`src/rtl/calc_pkg.sv`:
```
// Shared definitions for the UART hex calculator: opcodes, ASCII codes and parser states.
package calc_pkg;

  localparam logic [2:0] OP_ADD = 3'd0;
  localparam logic [2:0] OP_SUB = 3'd1;
  localparam logic [2:0] OP_MUL = 3'd2;
  localparam logic [2:0] OP_AND = 3'd3;
  localparam logic [2:0] OP_OR  = 3'd4;
  localparam logic [2:0] OP_XOR = 3'd5;

  localparam logic [7:0] CHR_EQ    = 8'h3D;
  localparam logic [7:0] CHR_CR    = 8'h0D;
  localparam logic [7:0] CHR_SP    = 8'h20;
  localparam logic [7:0] CHR_PLUS  = 8'h2B;
  localparam logic [7:0] CHR_MINUS = 8'h2D;
  localparam logic [7:0] CHR_STAR  = 8'h2A;
  localparam logic [7:0] CHR_AMP   = 8'h26;
  localparam logic [7:0] CHR_PIPE  = 8'h7C;
  localparam logic [7:0] CHR_CARET = 8'h5E;

  typedef enum logic [1:0] {
    S_OPA   = 2'd0,
    S_OPB   = 2'd1,
    S_ISSUE = 2'd2,
    S_ERR   = 2'd3
  } state_t;

endpackage

```
`src/rtl/hex_ascii_to_nibble.sv`:
```
// Combinational classifier for one ASCII byte: hex digit value and operator code.
module hex_ascii_to_nibble
  import calc_pkg::*;
(
  input  logic [7:0] ch,
  output logic       is_hex,
  output logic [3:0] nibble,
  output logic       is_op,
  output logic [2:0] op_code
);

  always_comb begin
    is_hex = 1'b0;
    nibble = 4'd0;
    if (ch >= 8'h30 && ch <= 8'h39) begin
      is_hex = 1'b1;
      nibble = ch[3:0];
    end else if ((ch >= 8'h41 && ch <= 8'h46) || (ch >= 8'h61 && ch <= 8'h66)) begin
      // 'A'/'a' have low nibble 1, so +9 yields 10..15 for either case
      is_hex = 1'b1;
      nibble = ch[3:0] + 4'd9;
    end
  end

  always_comb begin
    is_op   = 1'b1;
    op_code = OP_ADD;
    case (ch)
      CHR_PLUS:  op_code = OP_ADD;
      CHR_MINUS: op_code = OP_SUB;
      CHR_STAR:  op_code = OP_MUL;
      CHR_AMP:   op_code = OP_AND;
      CHR_PIPE:  op_code = OP_OR;
      CHR_CARET: op_code = OP_XOR;
      default:   is_op   = 1'b0;
    endcase
  end

endmodule

```
`src/rtl/hex_cmd_decoder.sv`:
```
// Parses "<hexA><op><hexB><term>" from the UART byte stream into ALU operands and a start pulse.
module hex_cmd_decoder
  import calc_pkg::*;
#(
  parameter int         MAX_DIGITS = 8,
  parameter logic [7:0] TERM_CHAR  = 8'h3D
)(
  input  logic        clk,
  input  logic        rst,
  input  logic [7:0]  uart_in,
  input  logic        uin_valid,
  output logic [31:0] op_a,
  output logic [31:0] op_b,
  output logic [2:0]  opcode,
  output logic        alu_start,
  output logic        parse_err
);

  localparam logic [3:0] MAX_CNT = 4'(MAX_DIGITS);

  state_t      state, next_state;
  logic [31:0] acc_a, acc_b;
  logic [2:0]  opc_q;
  logic [3:0]  cnt;

  logic       is_hex, is_op;
  logic [3:0] nibble;
  logic [2:0] op_code;
  logic       byte_v, is_term, digit_ok, err_evt, clr_acc;
  logic       start_d, err_d;

  hex_ascii_to_nibble u_cls (
    .ch      (uart_in),
    .is_hex  (is_hex),
    .nibble  (nibble),
    .is_op   (is_op),
    .op_code (op_code)
  );

  assign byte_v   = uin_valid && (uart_in != CHR_SP);
  assign is_term  = (uart_in == TERM_CHAR) || (uart_in == CHR_CR);
  assign digit_ok = is_hex && (cnt < MAX_CNT);

  always_ff @(posedge clk or posedge rst) begin
    if (rst) state <= S_OPA;
    else     state <= next_state;
  end

  // A bad terminator both reports the error and ends the command, so it returns straight to S_OPA
  always_comb begin
    next_state = state;
    err_evt    = 1'b0;
    case (state)
      S_OPA: if (byte_v && !digit_ok) begin
        if (is_op && cnt != 4'd0) next_state = S_OPB;
        else begin
          err_evt    = 1'b1;
          next_state = is_term ? S_OPA : S_ERR;
        end
      end
      S_OPB: if (byte_v && !digit_ok) begin
        if (is_term && cnt != 4'd0) next_state = S_ISSUE;
        else begin
          err_evt    = 1'b1;
          next_state = is_term ? S_OPA : S_ERR;
        end
      end
      S_ISSUE: begin
        err_evt    = byte_v;
        next_state = S_OPA;
      end
      S_ERR: if (byte_v && is_term) next_state = S_OPA;
      default: next_state = S_OPA;
    endcase
  end

  always_comb begin
    start_d = (state == S_ISSUE);
    err_d   = err_evt;
  end

  assign clr_acc = (state == S_ISSUE) || (byte_v && is_term && next_state == S_OPA);

  always_ff @(posedge clk or posedge rst) begin
    if (rst) begin
      acc_a <= '0;
      acc_b <= '0;
      opc_q <= OP_ADD;
      cnt   <= '0;
    end else if (clr_acc) begin
      acc_a <= '0;
      acc_b <= '0;
      cnt   <= '0;
    end else if (byte_v && digit_ok && state == S_OPA) begin
      acc_a <= {acc_a[27:0], nibble};
      cnt   <= cnt + 4'd1;
    end else if (byte_v && digit_ok && state == S_OPB) begin
      acc_b <= {acc_b[27:0], nibble};
      cnt   <= cnt + 4'd1;
    end else if (state == S_OPA && next_state == S_OPB) begin
      opc_q <= op_code;
      cnt   <= '0;
    end
  end

  // Output register stage: operands move only together with the start pulse
  always_ff @(posedge clk or posedge rst) begin
    if (rst) begin
      op_a      <= '0;
      op_b      <= '0;
      opcode    <= '0;
      alu_start <= 1'b0;
      parse_err <= 1'b0;
    end else begin
      alu_start <= start_d;
      parse_err <= err_d;
      if (start_d) begin
        op_a   <= acc_a;
        op_b   <= acc_b;
        opcode <= opc_q;
      end
    end
  end

endmodule

```
`config.mk`:
```
export PLATFORM = ihp-sg13g2
export DESIGN_NAME = hex_cmd_decoder
export DESIGN_NICKNAME = d
export VERILOG_FILES = /design/src/rtl/calc_pkg.sv /design/src/rtl/hex_ascii_to_nibble.sv /design/src/rtl/hex_cmd_decoder.sv
export SDC_FILE = /design/constraint.sdc
export NUM_CORES = 1
export LEC_CHECK = 0
export BUFFER_PORTS_ARGS = -buffer_cell sg13g2_buf_2
export CAP_MARGIN = 25
export CORE_ASPECT_RATIO = 1.4
export CORE_MARGIN = 22
export CORE_UTILIZATION = 30
export CTS_CLUSTER_DIAMETER = 200
export CTS_CLUSTER_SIZE = 5
export DETAILED_ROUTE_END_ITERATION = 8
export GPL_TIMING_DRIVEN = 0
export MAX_ROUTING_LAYER = Metal4
export PLACE_DENSITY = 0.49
export SKIP_CTS_REPAIR_TIMING = 1
export SYNTH_ARGS = -nofsm -noshare
export SYNTH_HDL_FRONTEND = slang
export SYNTH_SLANG_ARGS = --single-unit
```
`constraint.sdc`:
```
create_clock -name clk -period 8.94 [get_ports clk]
set_clock_uncertainty 0.15 [all_clocks]
set_input_delay 1.788 -clock clk [delete_from_list [all_inputs] [get_ports clk]]
set_output_delay 1.788 -clock clk [all_outputs]
set_load 0.01 [all_outputs]
```
=== Yosys cells after proc, flatten, opt, wreduce, memory -nomap -nowiden ===
Cells that the tools add are included.

* Flip-flop bits (word level): 142
* Bits of input ports: 11
* Output and inout bits: 69
* Logic and storage cells: 90

* $add $sub $neg: 2
* $lt $le $gt $ge: 7
* Equal/unequal tests: 14
* Muxes and demuxes: 27
* Bitwise operators: 3
* Reduce and logical (&&, ||, !) cells: 27

{| class="wikitable"
|+ Operator list
! cell !! number
|-
| $mux W32 || 5
|-
| $eq A8 B6 Y1 const B || 5
|-
| $mux W4 || 6
|-
| $eq A8 B7 Y1 const B || 2
|-
| $ge A8 B7 Y1 const B || 2
|-
| $le A8 B7 Y1 const B || 2
|-
| $pmux W3 S5 || 1
|-
| $logic_and A1 B1 Y1 || 14
|-
| $mux W2 || 6
|-
| $eq A8 B4 Y1 const B || 1
|-
| $ge A8 B6 Y1 const B || 1
|-
| $le A8 B6 Y1 const B || 1
|-
| $ne A8 B6 Y1 const B || 1
|-
| $pmux W2 S4 || 1
|-
| $reduce_bool A4 Y1 || 2
|-
| $mux W1 || 7
|-
| $reduce_or A6 Y1 || 1
|-
| $add A4 B1 Y4 const B || 1
|-
| $add A4 B4 Y4 const B || 1
|-
| $eq A2 B1 Y1 const B || 2
|-
| $eq A2 B2 Y1 const B || 2
|-
| $logic_not A2 Y1 || 2
|-
| $lt A4 B4 Y1 const B || 1
|-
| $reduce_and A4 Y1 || 1
|-
| other kinds (7) || 12
|}

=== Longest topological paths before layout ===
Gate-level depths: netlist of run 1.

* Word-level depth: 16
* Mapped depth: 10
* Depth with buffers taken out: 6

=== By module ===
Synthesis of run 1 repeated with hierarchy kept, for this count alone.

* Cell total of the unflattened synthesis: 560
* Area total of the unflattened synthesis: 11,931.3 um^2

{| class="wikitable"
|+ Modules (own cells, without submodules)
! module !! instances !! cells an instance !! area each (um^2) !! sequential area each (um^2)
|-
| hex_cmd_decoder || 1 || 510 || 11,410.7 || 6,956.4
|-
| hex_ascii_to_nibble || 1 || 50 || 520.6 || 0.0
|}

=== Least setup slack after synthesis of run 1 ===
Ideal clock, no wire load.

* Path type: input to register
* Start: input uart_in[2]
* End: register acc_b[0]
* Setup time: 126 ps
* Arrival time: 2,918 ps
* Data required time: 8,664 ps
* Slack: 5,746 ps
* Cell stages on the path: 9
* Buffers on the path: 3
* Path through: buf_16 -> o21ai_1 -> nand4_1 -> a21o_1 -> buf_4 -> nor4_2 -> buf_8 -> nor2_2 -> nor3_2

* Word-level cells in the longest chain between the ends: 15
* Elaborated cells between the ends (all ways): 52
* Those cells by class: order compare: 6; eq/ne: 10; mux: 15; reduce/logical: 21

{| class="wikitable"
|+ Ends and longest elaborated chain
! element !! line !! source
|-
| start: declaration || hex_cmd_decoder.sv:10 || <nowiki>input logic [7:0] uart_in,</nowiki>
|-
| $ge A8 B7 Y1 or $le A8 B7 Y1 (tied branches) || hex_ascii_to_nibble.sv:18 || <nowiki>end else if ((ch >= 8'h41 && ch <= 8'h46) || (ch >= 8'h61 && ch <= 8'h66)) begin</nowiki>
|-
| $logic_and A1 B1 Y1 || hex_ascii_to_nibble.sv:18 ||
|-
| $logic_or A1 B1 Y1 || hex_ascii_to_nibble.sv:18 ||
|-
| $mux W1 || hex_ascii_to_nibble.sv:18 ||
|-
| $mux W1 || hex_ascii_to_nibble.sv:15 || <nowiki>if (ch >= 8'h30 && ch <= 8'h39) begin</nowiki>
|-
| $logic_and A1 B1 Y1 || hex_cmd_decoder.sv:42 || <nowiki>assign digit_ok = is_hex && (cnt < MAX_CNT);</nowiki>
|-
| $logic_not A1 Y1 || hex_cmd_decoder.sv:54, hex_cmd_decoder.sv:61 ||
|-
| $logic_and A1 B1 Y1 || hex_cmd_decoder.sv:54, hex_cmd_decoder.sv:61 ||
|-
| $mux W2 (on tied branches) || hex_cmd_decoder.sv:61, hex_cmd_decoder.sv:54 ||
|-
| $pmux W2 S4 || hex_cmd_decoder.sv:53 || <nowiki>case (state)</nowiki>
|-
| $logic_not A2 Y1 || hex_cmd_decoder.sv:82 || <nowiki>assign clr_acc = (state == S_ISSUE) || (byte_v && is_term && next_state == S_OPA);</nowiki>
|-
| $logic_and A1 B1 Y1 || hex_cmd_decoder.sv:82 ||
|-
| $logic_or A1 B1 Y1 || hex_cmd_decoder.sv:82 ||
|-
| $ne A2 B2 Y1 (no line) or $reduce_bool A2 Y1 (tied branches) || - ||
|-
| $reduce_and A2 Y1 (no line) || - ||
|-
| end signal: assignment || hex_cmd_decoder.sv:98 || <nowiki>acc_b <= {acc_b[27:0], nibble};</nowiki>
|-
| end: declaration || hex_cmd_decoder.sv:22 || <nowiki>logic [31:0] acc_a, acc_b;</nowiki>
|}

Parallel ways exist; a longest one is shown, timed or not. The select of a mux whose other input is x is not followed.
A chain may end at the register's enable or synchronous reset.

=== Worst setup path after layout of run 1 ===
* Start: input uart_in[1]
* End: register acc_a[26]

* Word-level cells in the longest chain between the ends: 14
* Elaborated cells between the ends (all ways): 45
* Those cells by class: order compare: 6; eq/ne: 9; mux: 11; reduce/logical: 19

{| class="wikitable"
|+ Ends and longest elaborated chain
! element !! line !! source
|-
| $ge A8 B7 Y1 or $le A8 B7 Y1 (tied branches) || hex_ascii_to_nibble.sv:18 ||
|-
| $logic_and A1 B1 Y1 || hex_ascii_to_nibble.sv:18 ||
|-
| $logic_or A1 B1 Y1 || hex_ascii_to_nibble.sv:18 ||
|-
| $mux W1 || hex_ascii_to_nibble.sv:18 ||
|-
| $mux W1 || hex_ascii_to_nibble.sv:15 ||
|-
| $logic_and A1 B1 Y1 || hex_cmd_decoder.sv:42 ||
|-
| $logic_not A1 Y1 || hex_cmd_decoder.sv:54, hex_cmd_decoder.sv:61 ||
|-
| $logic_and A1 B1 Y1 || hex_cmd_decoder.sv:54, hex_cmd_decoder.sv:61 ||
|-
| $mux W2 (on tied branches) || hex_cmd_decoder.sv:61, hex_cmd_decoder.sv:54 ||
|-
| $pmux W2 S4 || hex_cmd_decoder.sv:53 ||
|-
| $logic_not A2 Y1 || hex_cmd_decoder.sv:82 ||
|-
| $logic_and A1 B1 Y1 || hex_cmd_decoder.sv:82 ||
|-
| $logic_or A1 B1 Y1 || hex_cmd_decoder.sv:82 ||
|-
| $mux W32 or $reduce_bool A2 Y1 (tied branches) || - ||
|-
| end signal: assignment || hex_cmd_decoder.sv:95 || <nowiki>acc_a <= {acc_a[27:0], nibble};</nowiki>
|-
| end: declaration || hex_cmd_decoder.sv:22 ||
|}

Parallel ways exist; a longest one is shown, timed or not.

==> flow_summary_export.csv, run 1 <==
group,metric,value,unit
outcome,outcome,"finished, violations left",
outcome,failed_checks,"fanout limit",
clock_tree,cts_sinks,142,
place,dp_hpwl,17400,um
grt,grt_pass1_wl,34960,um
critical_path,cp_max_fo,8,
floorplanning,dieArea,0.05725,mm2
detailed_routing,first_pass_iters,4,
synth,synth_top_area_frac,0.6113,
pwr,power,1.828,mW
synth,ys_top_cells_by_count,"dfrbpq_1 (142), nand2_1 (90), mux2_1 (70)",
clock_tree,numCtsBuffers,49,
place,io_buffers,75,
synth,yosys.area.top_type,"dfrbpq_1",
floorplanning,nWellTaps,0,
synth,synth_area_leaders,"dfrbpq_1 (61%), mux2_1 (11%), nand2_1 (5.7%)",
grt,grt_max_degree,17,
detailed_routing,ant_nets,0,
detailed_routing,routedWlPerCell,31.64,um
detailed_routing,drt_iter0_drc,217,
synth,ys_ff_latch,142,
critical_path,max_stage_delay,0.26,ns
sta,tns,0,ns
grt,grt_pass1_vias,4862,
clock_tree,htreeDepth,5,
floorplanning,core,0.03723,mm2
synth,syn_area,0.01138,mm2
synth,yosysWarnings,1,
sta,relSlewSlack,0.8422,
final_layout,diodes,0,
sta,drv_fanout,1,
detailed_routing,wl,22970,um
critical_path,cp_slowest_cell,"buf_1",
sta,hold_viol_final,0,
floorplanning,initial_core_util,0.3057,
clock_tree,cts_tree,"built",
sta,holdWs,0.1535,ns
detailed_routing,vias,4469,
sta,finalCritPeriodShare,0.3971,
critical_path,crit_path_end_kind,"flip-flop",
flow_run,max-cap-violations,0,
critical_path,critPathLaunchType,"input port",
synth,synth_cells,534,
clock_tree,cts_root_buf,"buf_8",
grt,grt_overflow_total,0,
critical_path,path_cells,"buf_2, buf_2, buf_1, or3_1, nand4_1, a21o_1, buf_4, a21oi_1, buf_2, buf_1, buf_2, buf_1, a21oi_1",
critical_path,required,9.02,ns
synth,synth-main-ff-cell,"dfrbpq_1",
floorplanning,die_h,274.4,um
floorplanning,ios,80,
sta,finalSetupViolations,0,
synth,synth_seq_area_share,0.6113,
sta,fmax,281.7,MHz
floorplanning,fp.dieW,208.6,um
clock_tree,clock_path_buffers,3,
critical_path,worstPathArrival,3.63,ns
critical_path,worstSetupPathType,"input port to flip-flop",
sta,slew_violations,0,
critical_path,critical_path.most_common_cell,"buf_2",
floorplanning,rows,60,
detailed_routing,post_drt_via_cell_ratio,6.156,
clock_tree,clk_latency,0.36,ns
final_layout,layout-drive-gt1-share,0.2906,
final_layout,fin_nets,725,
final_layout,syn2layout_area_growth,23.31,%
synth,syn-num-nets,545,
synth,synth.avg_cell_area,21.31,um2
min_path,hp-class,"flip-flop to flip-flop",
sta,rsz0062_at_grt,"false",
grt,grt_usage,0.07420,
pwr,pwr_density_cell,130.3,mW/mm2
synth,post-synth-top-count-cell,"dfrbpq_1",
detailed_routing,drc,0,
pwr,peakVddDrop,1.486,mV
place,gp_congestion,0.6156,
sta,period_minus_slack,3.550,ns
pwr,power.leakage,1539,nW
clock_tree,clk_pin_slew,0.02,ns
sta,worst_pin_slew,0.3956,ns
synth,synth.distinct_cells,36,
grt,antenna_found_initial,0,
path summary, 6_finish.rpt:
check / cells after the start / to / start / slack (ns)
max: 13 / acc_a[26]$_DFFE_PP0P_ / uart_in[1] / 5.39
min: 2 / acc_b[29]$_DFFE_PP0P_ / acc_b[29]$_DFFE_PP0P_ / 0.15
max reg2reg: 9 / acc_a[26]$_DFFE_PP0P_ / cnt[0]$_DFFE_PP0P_ / 6.92
min reg2reg: 2 / acc_b[29]$_DFFE_PP0P_ / acc_b[29]$_DFFE_PP0P_ / 0.15
max in group asynchronous: 6 / acc_b[29]$_DFFE_PP0P_ / rst / 6.17
min in group asynchronous: 4 / state[1]$_DFF_PP0_ / rst / 1.86
power breakdown:
| group | switching (mW) | internal [mW] |
|---|---|---|
| Sequential | 0.0193 | 0.915 |
| Clock | 0.234 | 0.534 |
| Combinational | 0.0669 | 0.0572 |
| Total | 0.320 | 1.51 |
cells in the final DEF, fill, tap and decap left out, drive strengths merged:
cell / netlist / routed
xnor2: 4 / 4
nand2b: 2 / 2
nor2b: 5 / 5
nand3: 6 / 6
inv: 5 / 19
and2: 3 / 3
o21ai: 10 / 10
a21o: 9 / 9
a221oi: 1 / 1
nor2: 23 / 23
nor4: 4 / 4
buf: 40 / 218
a22oi: 3 / 3
mux2: 70 / 70
xor2: 1 / 1
nand2: 118 / 118
nor3: 12 / 12
dfrbpq: 142 / 142
a21oi: 59 / 59
or4: 2 / 2
or2: 1 / 1
nand4: 4 / 4
nand3b: 1 / 1
or3: 3 / 3
and3: 1 / 1
and4: 5 / 5
final cells by class:
cell class | instances | area (um2)
clock buffers | 49 | 1504
clock inverters | 14 | 76.20
plain buffers | 40 | 419.1
multi-input cells | 347 | 3977
inverters | 5 | 27.22
repair buffers | 129 | 1072
flip-flops and latches | 142 | 6956
fillers | 2315 | 23200
flip-flops by register name, summed over array words and instances, names as in the netlist:
register,cells
acc_a,32
acc_b,32
parse_err,1
cnt,4
op_a,32
alu_start,1
op_b,32
state,2
opcode,3
opc_q,3
logic make-up after synthesis:
logic type,after synthesis,share of synthesized area
XOR/XNOR,5,0.006378
multiplexers,70,0.1116
AO/OA/AOI/OAI,82,0.08258
buffers and inverters,45,0.03922
flip-flops,142,0.6113
AND/OR/NAND/NOR,190,0.1489
metal layers:
layer | wire length, um | global-route usage | share of wire | vias up
Metal5 | 0 | - | 0 | -
Metal4 | 368 | 0.001208 | 0.016 | 0
Metal3 | 9848 | 0.08293 | 0.43 | 51
Metal2 | 12760 | 0.1364 | 0.56 | 2103
Metal1 | - | - | - | 2315
critical path, delay by kind of cell:
| kind | cells | cell delay [ns] |
|---|---|---|
| compound gates | 3 | 0.41 |
| simple gates | 2 | 0.28 |
| buf+inv | 8 | 1.15 |
through the flow:
stage                     area, um2  worst slack [ns]  cells    util
after floorplan               11380             4.372    534       -
after global placement        12060             3.440    609  0.3239
after detailed placement      12450             5.029    663  0.3345
after CTS                     14030             5.395    726  0.3769
after global routing          14030             5.245    726  0.3769
final                         14030             5.390    726  0.3769
No activity file was read; power rests on OpenSTA's default activity.
==> run 2: changes to the inputs <==
--- a/config.mk
+++ b/config.mk
@@ -15,7 +15,7 @@
 export DETAILED_ROUTE_END_ITERATION = 8
 export GPL_TIMING_DRIVEN = 0
 export MAX_ROUTING_LAYER = Metal4
-export PLACE_DENSITY = 0.49
+export PLACE_DENSITY = 0.5
 export SKIP_CTS_REPAIR_TIMING = 1
 export SYNTH_ARGS = -nofsm -noshare
 export SYNTH_HDL_FRONTEND = slang
==> constraint.sdc (replaced) <==
create_clock -name clk -period 3 [get_ports clk]
set_clock_uncertainty 0.15 [all_clocks]
set_input_delay 0.6 -clock clk [delete_from_list [all_inputs] [get_ports clk]]
set_output_delay 0.6 -clock clk [all_outputs]
set_load 0.01 [all_outputs]
==> flow_summary_export.csv, run 2 (same netlist as run 1, synthesis figures left out) <==
group,metric,value,unit
floorplanning,rows,60,
sta,slew_violations,0,
sta,drv_fanout,1,
detailed_routing,wl,22920,um
grt,use_metal2,0.1405,
critical_path,required,3.08,ns
critical_path,r2r_slack,0.98,ns
critical_path,cp_max_fo,8,
critical_path,r2r_cells,9,
grt,grt.busiest_layer,"Metal2",
pwr,pwr_density_cell,387.6,mW/mm2
clock_tree,cts_root_buf,"buf_8",
sta,tns,0,ns
clock_tree,clk_latency,0.37,ns
outcome,failed_checks,"fanout limit",
pwr,peakVddDrop,7.498,mV
sta,fin_ws,0.6423,ns
final_layout,postLayoutCellArea,0.01403,mm2
sta,finalSetupViolations,0,
final_layout,syn2layout_area_growth,23.33,%
min_path,min_to,"acc_b[20]$_DFFE_PP0P_",
detailed_routing,first_pass_iters,4,
place,dp_slack,0.2857,ns
final_layout,layout_commonest_cell,"dfrbpq_1",
clock_tree,clk_pin_slew,0.03,ns
grt,grt_use_metal4,0.0001510,
grt,grt_pass1_vias,4877,
detailed_routing,ant_nets,0,
outcome,outcome,"finished, violations left",
grt,grt_overflow_total,0,
clock_tree,cts_tree,"built",
clock_tree,cts_sinks,142,
clock_tree,clock_path_buffers,3,
min_path,min_path_cells,2,
floorplanning,dieArea,0.05725,mm2
grt,grt_usage,0.07464,
detailed_routing,drt_iter0_drc,198,
detailed_routing,vias,4462,
grt,grt_pass1_wl,35160,um
floorplanning,initial_core_util,0.3057,
critical_path,worstSetupPathType,"input port to flip-flop",
final_layout,final_cell_mix,"dfrbpq_1 (142), buf_2 (90), nand2_1 (90)",
sta,fmax,424.1,MHz
place,dp_hpwl,17430,um
critical_path,reg2reg_from,"state[1]$_DFF_PP0_",
grt,grt_max_degree,17,
final_layout,diodes,0,
clock_tree,numCtsBuffers,49,
place,gp_congestion,0.6066,
final_layout,fin_nets,725,
sta,hold_viol_final,0,
floorplanning,core,0.03723,mm2
sta,finalCritPeriodShare,0.7859,
critical_path,r2r_end,"op_b[11]$_DFFE_PP0P_",
floorplanning,nWellTaps,0,
floorplanning,ios,80,
pwr,power.leakage,1540,nW
sta,worst_pin_slew,0.4299,ns
detailed_routing,routedWlPerCell,31.57,um
grt,gr-usage-metal3,0.08159,
floorplanning,die_h,274.4,um
final_layout,layout-drive-gt1-share,0.2920,
floorplanning,fp.dieW,208.6,um
min_path,hp-class,"flip-flop to flip-flop",
sta,rsz0062_at_grt,"false",
critical_path,crit_path_end_kind,"flip-flop",
place,io_buffers,75,
critical_path,critPathLaunchType,"input port",
pwr,power,5.439,mW
flow_run,max-cap-violations,0,
min_path,min-delay-start,"acc_b[16]$_DFFE_PP0P_",
detailed_routing,post_drt_via_cell_ratio,6.146,
grt,antenna_found_initial,0,
clock_tree,htreeDepth,5,
sta,holdWs,0.1420,ns
critical_path,worstPathArrival,2.44,ns
sta,relSlewSlack,0.8286,
detailed_routing,drc,0,
place,dpl_cell_area,0.01245,mm2
sta,period_minus_slack,2.358,ns
[run 2: cell types whose count changed in the layout (fill, tap and decap cells not counted)]
cell   previous run  this run
inv_1            19        18
inv_2             0         1
[run 2: area by class of cell]
class / count / area (um2)
plain buffers: 40 / 419.1
clock buffers: 49 / 1504
clock inverters: 14 / 76.20
fillers: 2314 / 23200
inverters: 5 / 29.03
multi-input cells: 347 / 3977
flip-flops and latches: 142 / 6956
repair buffers: 129 / 1072
[run 2: routing by layer]
metal / wire, um / up-vias
Metal5: 0 / -
Metal4: 229 / 0
Metal3: 9831 / 51
Metal2: 12860 / 2102
Metal1: - / 2309
[run 2: how the worst max path moves through the flow]
stage | from | end | slack, ns
final | uart_in[1] | acc_a[26]$_DFFE_PP0P_ | 0.64
after global routing | uart_in[1] | acc_a[26]$_DFFE_PP0P_ | 0.47
after CTS | uart_in[1] | acc_a[26]$_DFFE_PP0P_ | 0.65
after detailed placement | uart_in[1] | acc_a[26]$_DFFE_PP0P_ | 0.29
after global placement | rst | op_a[30]$_DFFE_PP0P_ | 0.27
after floorplan | rst | acc_a[0]$_DFFE_PP0P_ | 0.80
[run 2: report_power, final]
group,switching [mW],internal [mW]
Combinational,0.200,0.170
Clock,0.691,1.59
Sequential,0.0581,2.73
Total,0.948,4.49
[run 2: per-stage QoR]
step | cells | util
6_report | 726 | 0.3769
5_1_grt | 726 | 0.3769
4_1_cts | 726 | 0.3769
3_5_place_dp | 663 | 0.3345
3_3_place_gp | 609 | 0.3240
2_1_floorplan | 534 | -
[run 2: critical path: stages]
cell,delay [ns]
buf_2,0.06
buf_2,0.08
buf_1,0.16
or3_1,0.14
nand4_1,0.14
a21o_1,0.16
buf_4,0.10
a21oi_1,0.16
buf_2,0.14
buf_1,0.18
buf_2,0.16
buf_1,0.27
a21oi_1,0.09
==> run 3: changes to the inputs <==
--- a/config.mk
+++ b/config.mk
@@ -15,7 +15,7 @@
 export DETAILED_ROUTE_END_ITERATION = 8
 export GPL_TIMING_DRIVEN = 0
 export MAX_ROUTING_LAYER = Metal4
-export PLACE_DENSITY = 0.5
+export PLACE_DENSITY = 0.49
 export SKIP_CTS_REPAIR_TIMING = 1
 export SYNTH_ARGS = -nofsm -noshare
 export SYNTH_HDL_FRONTEND = slang
==> constraint.sdc (replaced) <==
create_clock -name clk -period 2.4 [get_ports clk]
set_clock_uncertainty 0.15 [all_clocks]
set_input_delay 0.48 -clock clk [delete_from_list [all_inputs] [get_ports clk]]
set_output_delay 0.48 -clock clk [all_outputs]
set_load 0.01 [all_outputs]
==> flow_summary_export.csv, run 3 (same netlist as run 1, synthesis figures left out) <==
group,metric,value,unit
clock_tree,cts_root_buf,"buf_8",
detailed_routing,wl_metal3,9685,um
final_layout,diodes,0,
detailed_routing,drc,0,
grt,grt_usage,0.07469,
detailed_routing,post_drt_via_cell_ratio,6.145,
detailed_routing,drt_iter0_drc,210,
sta,slew_violations,0,
outcome,failed_checks,"fanout limit",
place,gp_congestion,0.6161,
clock_tree,cts_tree,"built",
grt,grt_overflow_total,0,
sta,fin_ws,0.1919,ns
floorplanning,core,0.03723,mm2
sta,drv_fanout,1,
sta,fmax,452.9,MHz
grt,grt_max_degree,17,
pwr,power.leakage,1539,nW
final_layout,final_cell_mix,"dfrbpq_1 (142), buf_2 (91), nand2_1 (90)",
floorplanning,nWellTaps,0,
pwr,p_comb_frac,0.068,
final_layout,layout_commonest_cell,"dfrbpq_1",
clock_tree,clk_latency,0.36,ns
floorplanning,ios,80,
floorplanning,dieArea,0.05725,mm2
sta,worst_pin_slew,0.4244,ns
pwr,sw_frac_of_total,0.1728,
detailed_routing,dr.max_layer_used,"Metal4",
grt,grt_pass1_wl,34930,um
pwr,pwr-share-clk,0.419,
final_layout,syn2layout_area_growth,23.28,%
clock_tree,htreeDepth,5,
outcome,outcome,"finished, violations left",
clock_tree,numCtsBuffers,49,
critical_path,critPathLaunchType,"input port",
critical_path,worstSetupPathType,"input port to flip-flop",
detailed_routing,routedWlPerCell,31.61,um
sta,period_minus_slack,2.208,ns
place,io_buffers,75,
final_layout,n_fill_cell,2326,
grt,grt_pass1_vias,4845,
final_layout,layout-drive-gt1-share,0.2938,
pwr,power.switching,1.172,mW
clock_tree,clk_pin_slew,0.03,ns
detailed_routing,ant_nets,0,
pwr,pwr_density_cell,483.6,mW/mm2
place,dp_hpwl,17530,um
clock_tree,clock_path_buffers,3,
sta,hold_viol_final,0,
pwr,p_seq_frac,0.513,
sta,finalSetupViolations,0,
detailed_routing,wl_metal4,288,um
place,dp_slack,-0.2225,ns
grt,antenna_found_initial,0,
critical_path,worstPathArrival,2.29,ns
detailed_routing,wl_metal2,12940,um
sta,holdWs,0.1565,ns
min_path,hp-class,"flip-flop to flip-flop",
sta,tns,0,ns
critical_path,crit_path_end_kind,"flip-flop",
detailed_routing,wl,22920,um
clock_tree,cts_sinks,142,
detailed_routing,first_pass_iters,4,
critical_path,cp_max_fo,8,
floorplanning,initial_core_util,0.3057,
sta,relSlewSlack,0.8308,
sta,rsz0062_at_grt,"false",
final_layout,fin_nets,724,
flow_run,max-cap-violations,0,
floorplanning,fp.dieW,208.6,um
sta,finalCritPeriodShare,0.9201,
critical_path,required,2.48,ns
pwr,intPower,5.611,mW
floorplanning,die_h,274.4,um
pwr,peakVddDrop,4.376,mV
detailed_routing,vias,4455,
pwr,power,6.784,mW
floorplanning,rows,60,
run 3: area by class of cell:
cell class                 count  area, um2  share of cell area
buffer                        40      419.1             0.02988
multi-input combinational    347       3977              0.2835
inverter                       5      29.03            0.002069
timing repair buffer         128       1067             0.07605
sequential                   142       6956              0.4959
clock inverter                14      76.20            0.005432
clock buffer                  49       1504              0.1072
run 3: power groups by stage:
| stage | logic [mW] | registers [mW] | clock network [mW] |
|---|---|---|---|
| CTS | 0.474 | 3.48 | 2.88 |
| detailed placement | 0.471 | 3.51 | 0 |
| floorplan | 0.300 | 3.50 | 0 |
| global placement | 0.432 | 3.52 | 0 |
| finish | 0.462 | 3.48 | 2.84 |
| global route | 0.511 | 3.49 | 3.00 |
run 3: per-stage QoR:
| stage | util | cells | instance area (um2) |
|---|---|---|---|
| 3_3_place_gp | 0.3240 | 609 | 12060 |
| 2_1_floorplan | - | 534 | 11380 |
| 6_report | 0.3768 | 725 | 14030 |
| 3_5_place_dp | 0.3343 | 662 | 12450 |
| 4_1_cts | 0.3768 | 725 | 14030 |
| 5_1_grt | 0.3768 | 725 | 14030 |
run 3: critical path, cell delays in order:
cell and delay, ns:
buf_2 0.06, buf_2 0.08, buf_1 0.16, or3_1 0.13, nand4_1 0.15, a21o_1 0.16
buf_4 0.10, nor4_2 0.37, buf_8 0.18, buf_1 0.25, nor2_2 0.08, nor3_2 0.09
run 3: layer usage:
layer	up-vias	GRT usage
Metal2	2089	0.1411
Metal3	53	0.08141
Metal1	2313	-
Metal5	-	-
Metal4	0	0
run 3: worst paths after layout:
kind	cells past startpoint	start	slack, ns	endpoint
max	12	uart_in[1]	0.19	acc_b[0]$_DFFE_PP0P_
min	2	acc_b[12]$_DFFE_PP0P_	0.16	acc_b[16]$_DFFE_PP0P_
max reg2reg	9	state[1]$_DFF_PP0_	0.40	op_b[10]$_DFFE_PP0P_
min reg2reg	2	acc_b[12]$_DFFE_PP0P_	0.16	acc_b[16]$_DFFE_PP0P_
max in group asynchronous	6	rst	0.94	op_b[28]$_DFFE_PP0P_
min in group asynchronous	3	rst	0.42	state[0]$_DFF_PP0_
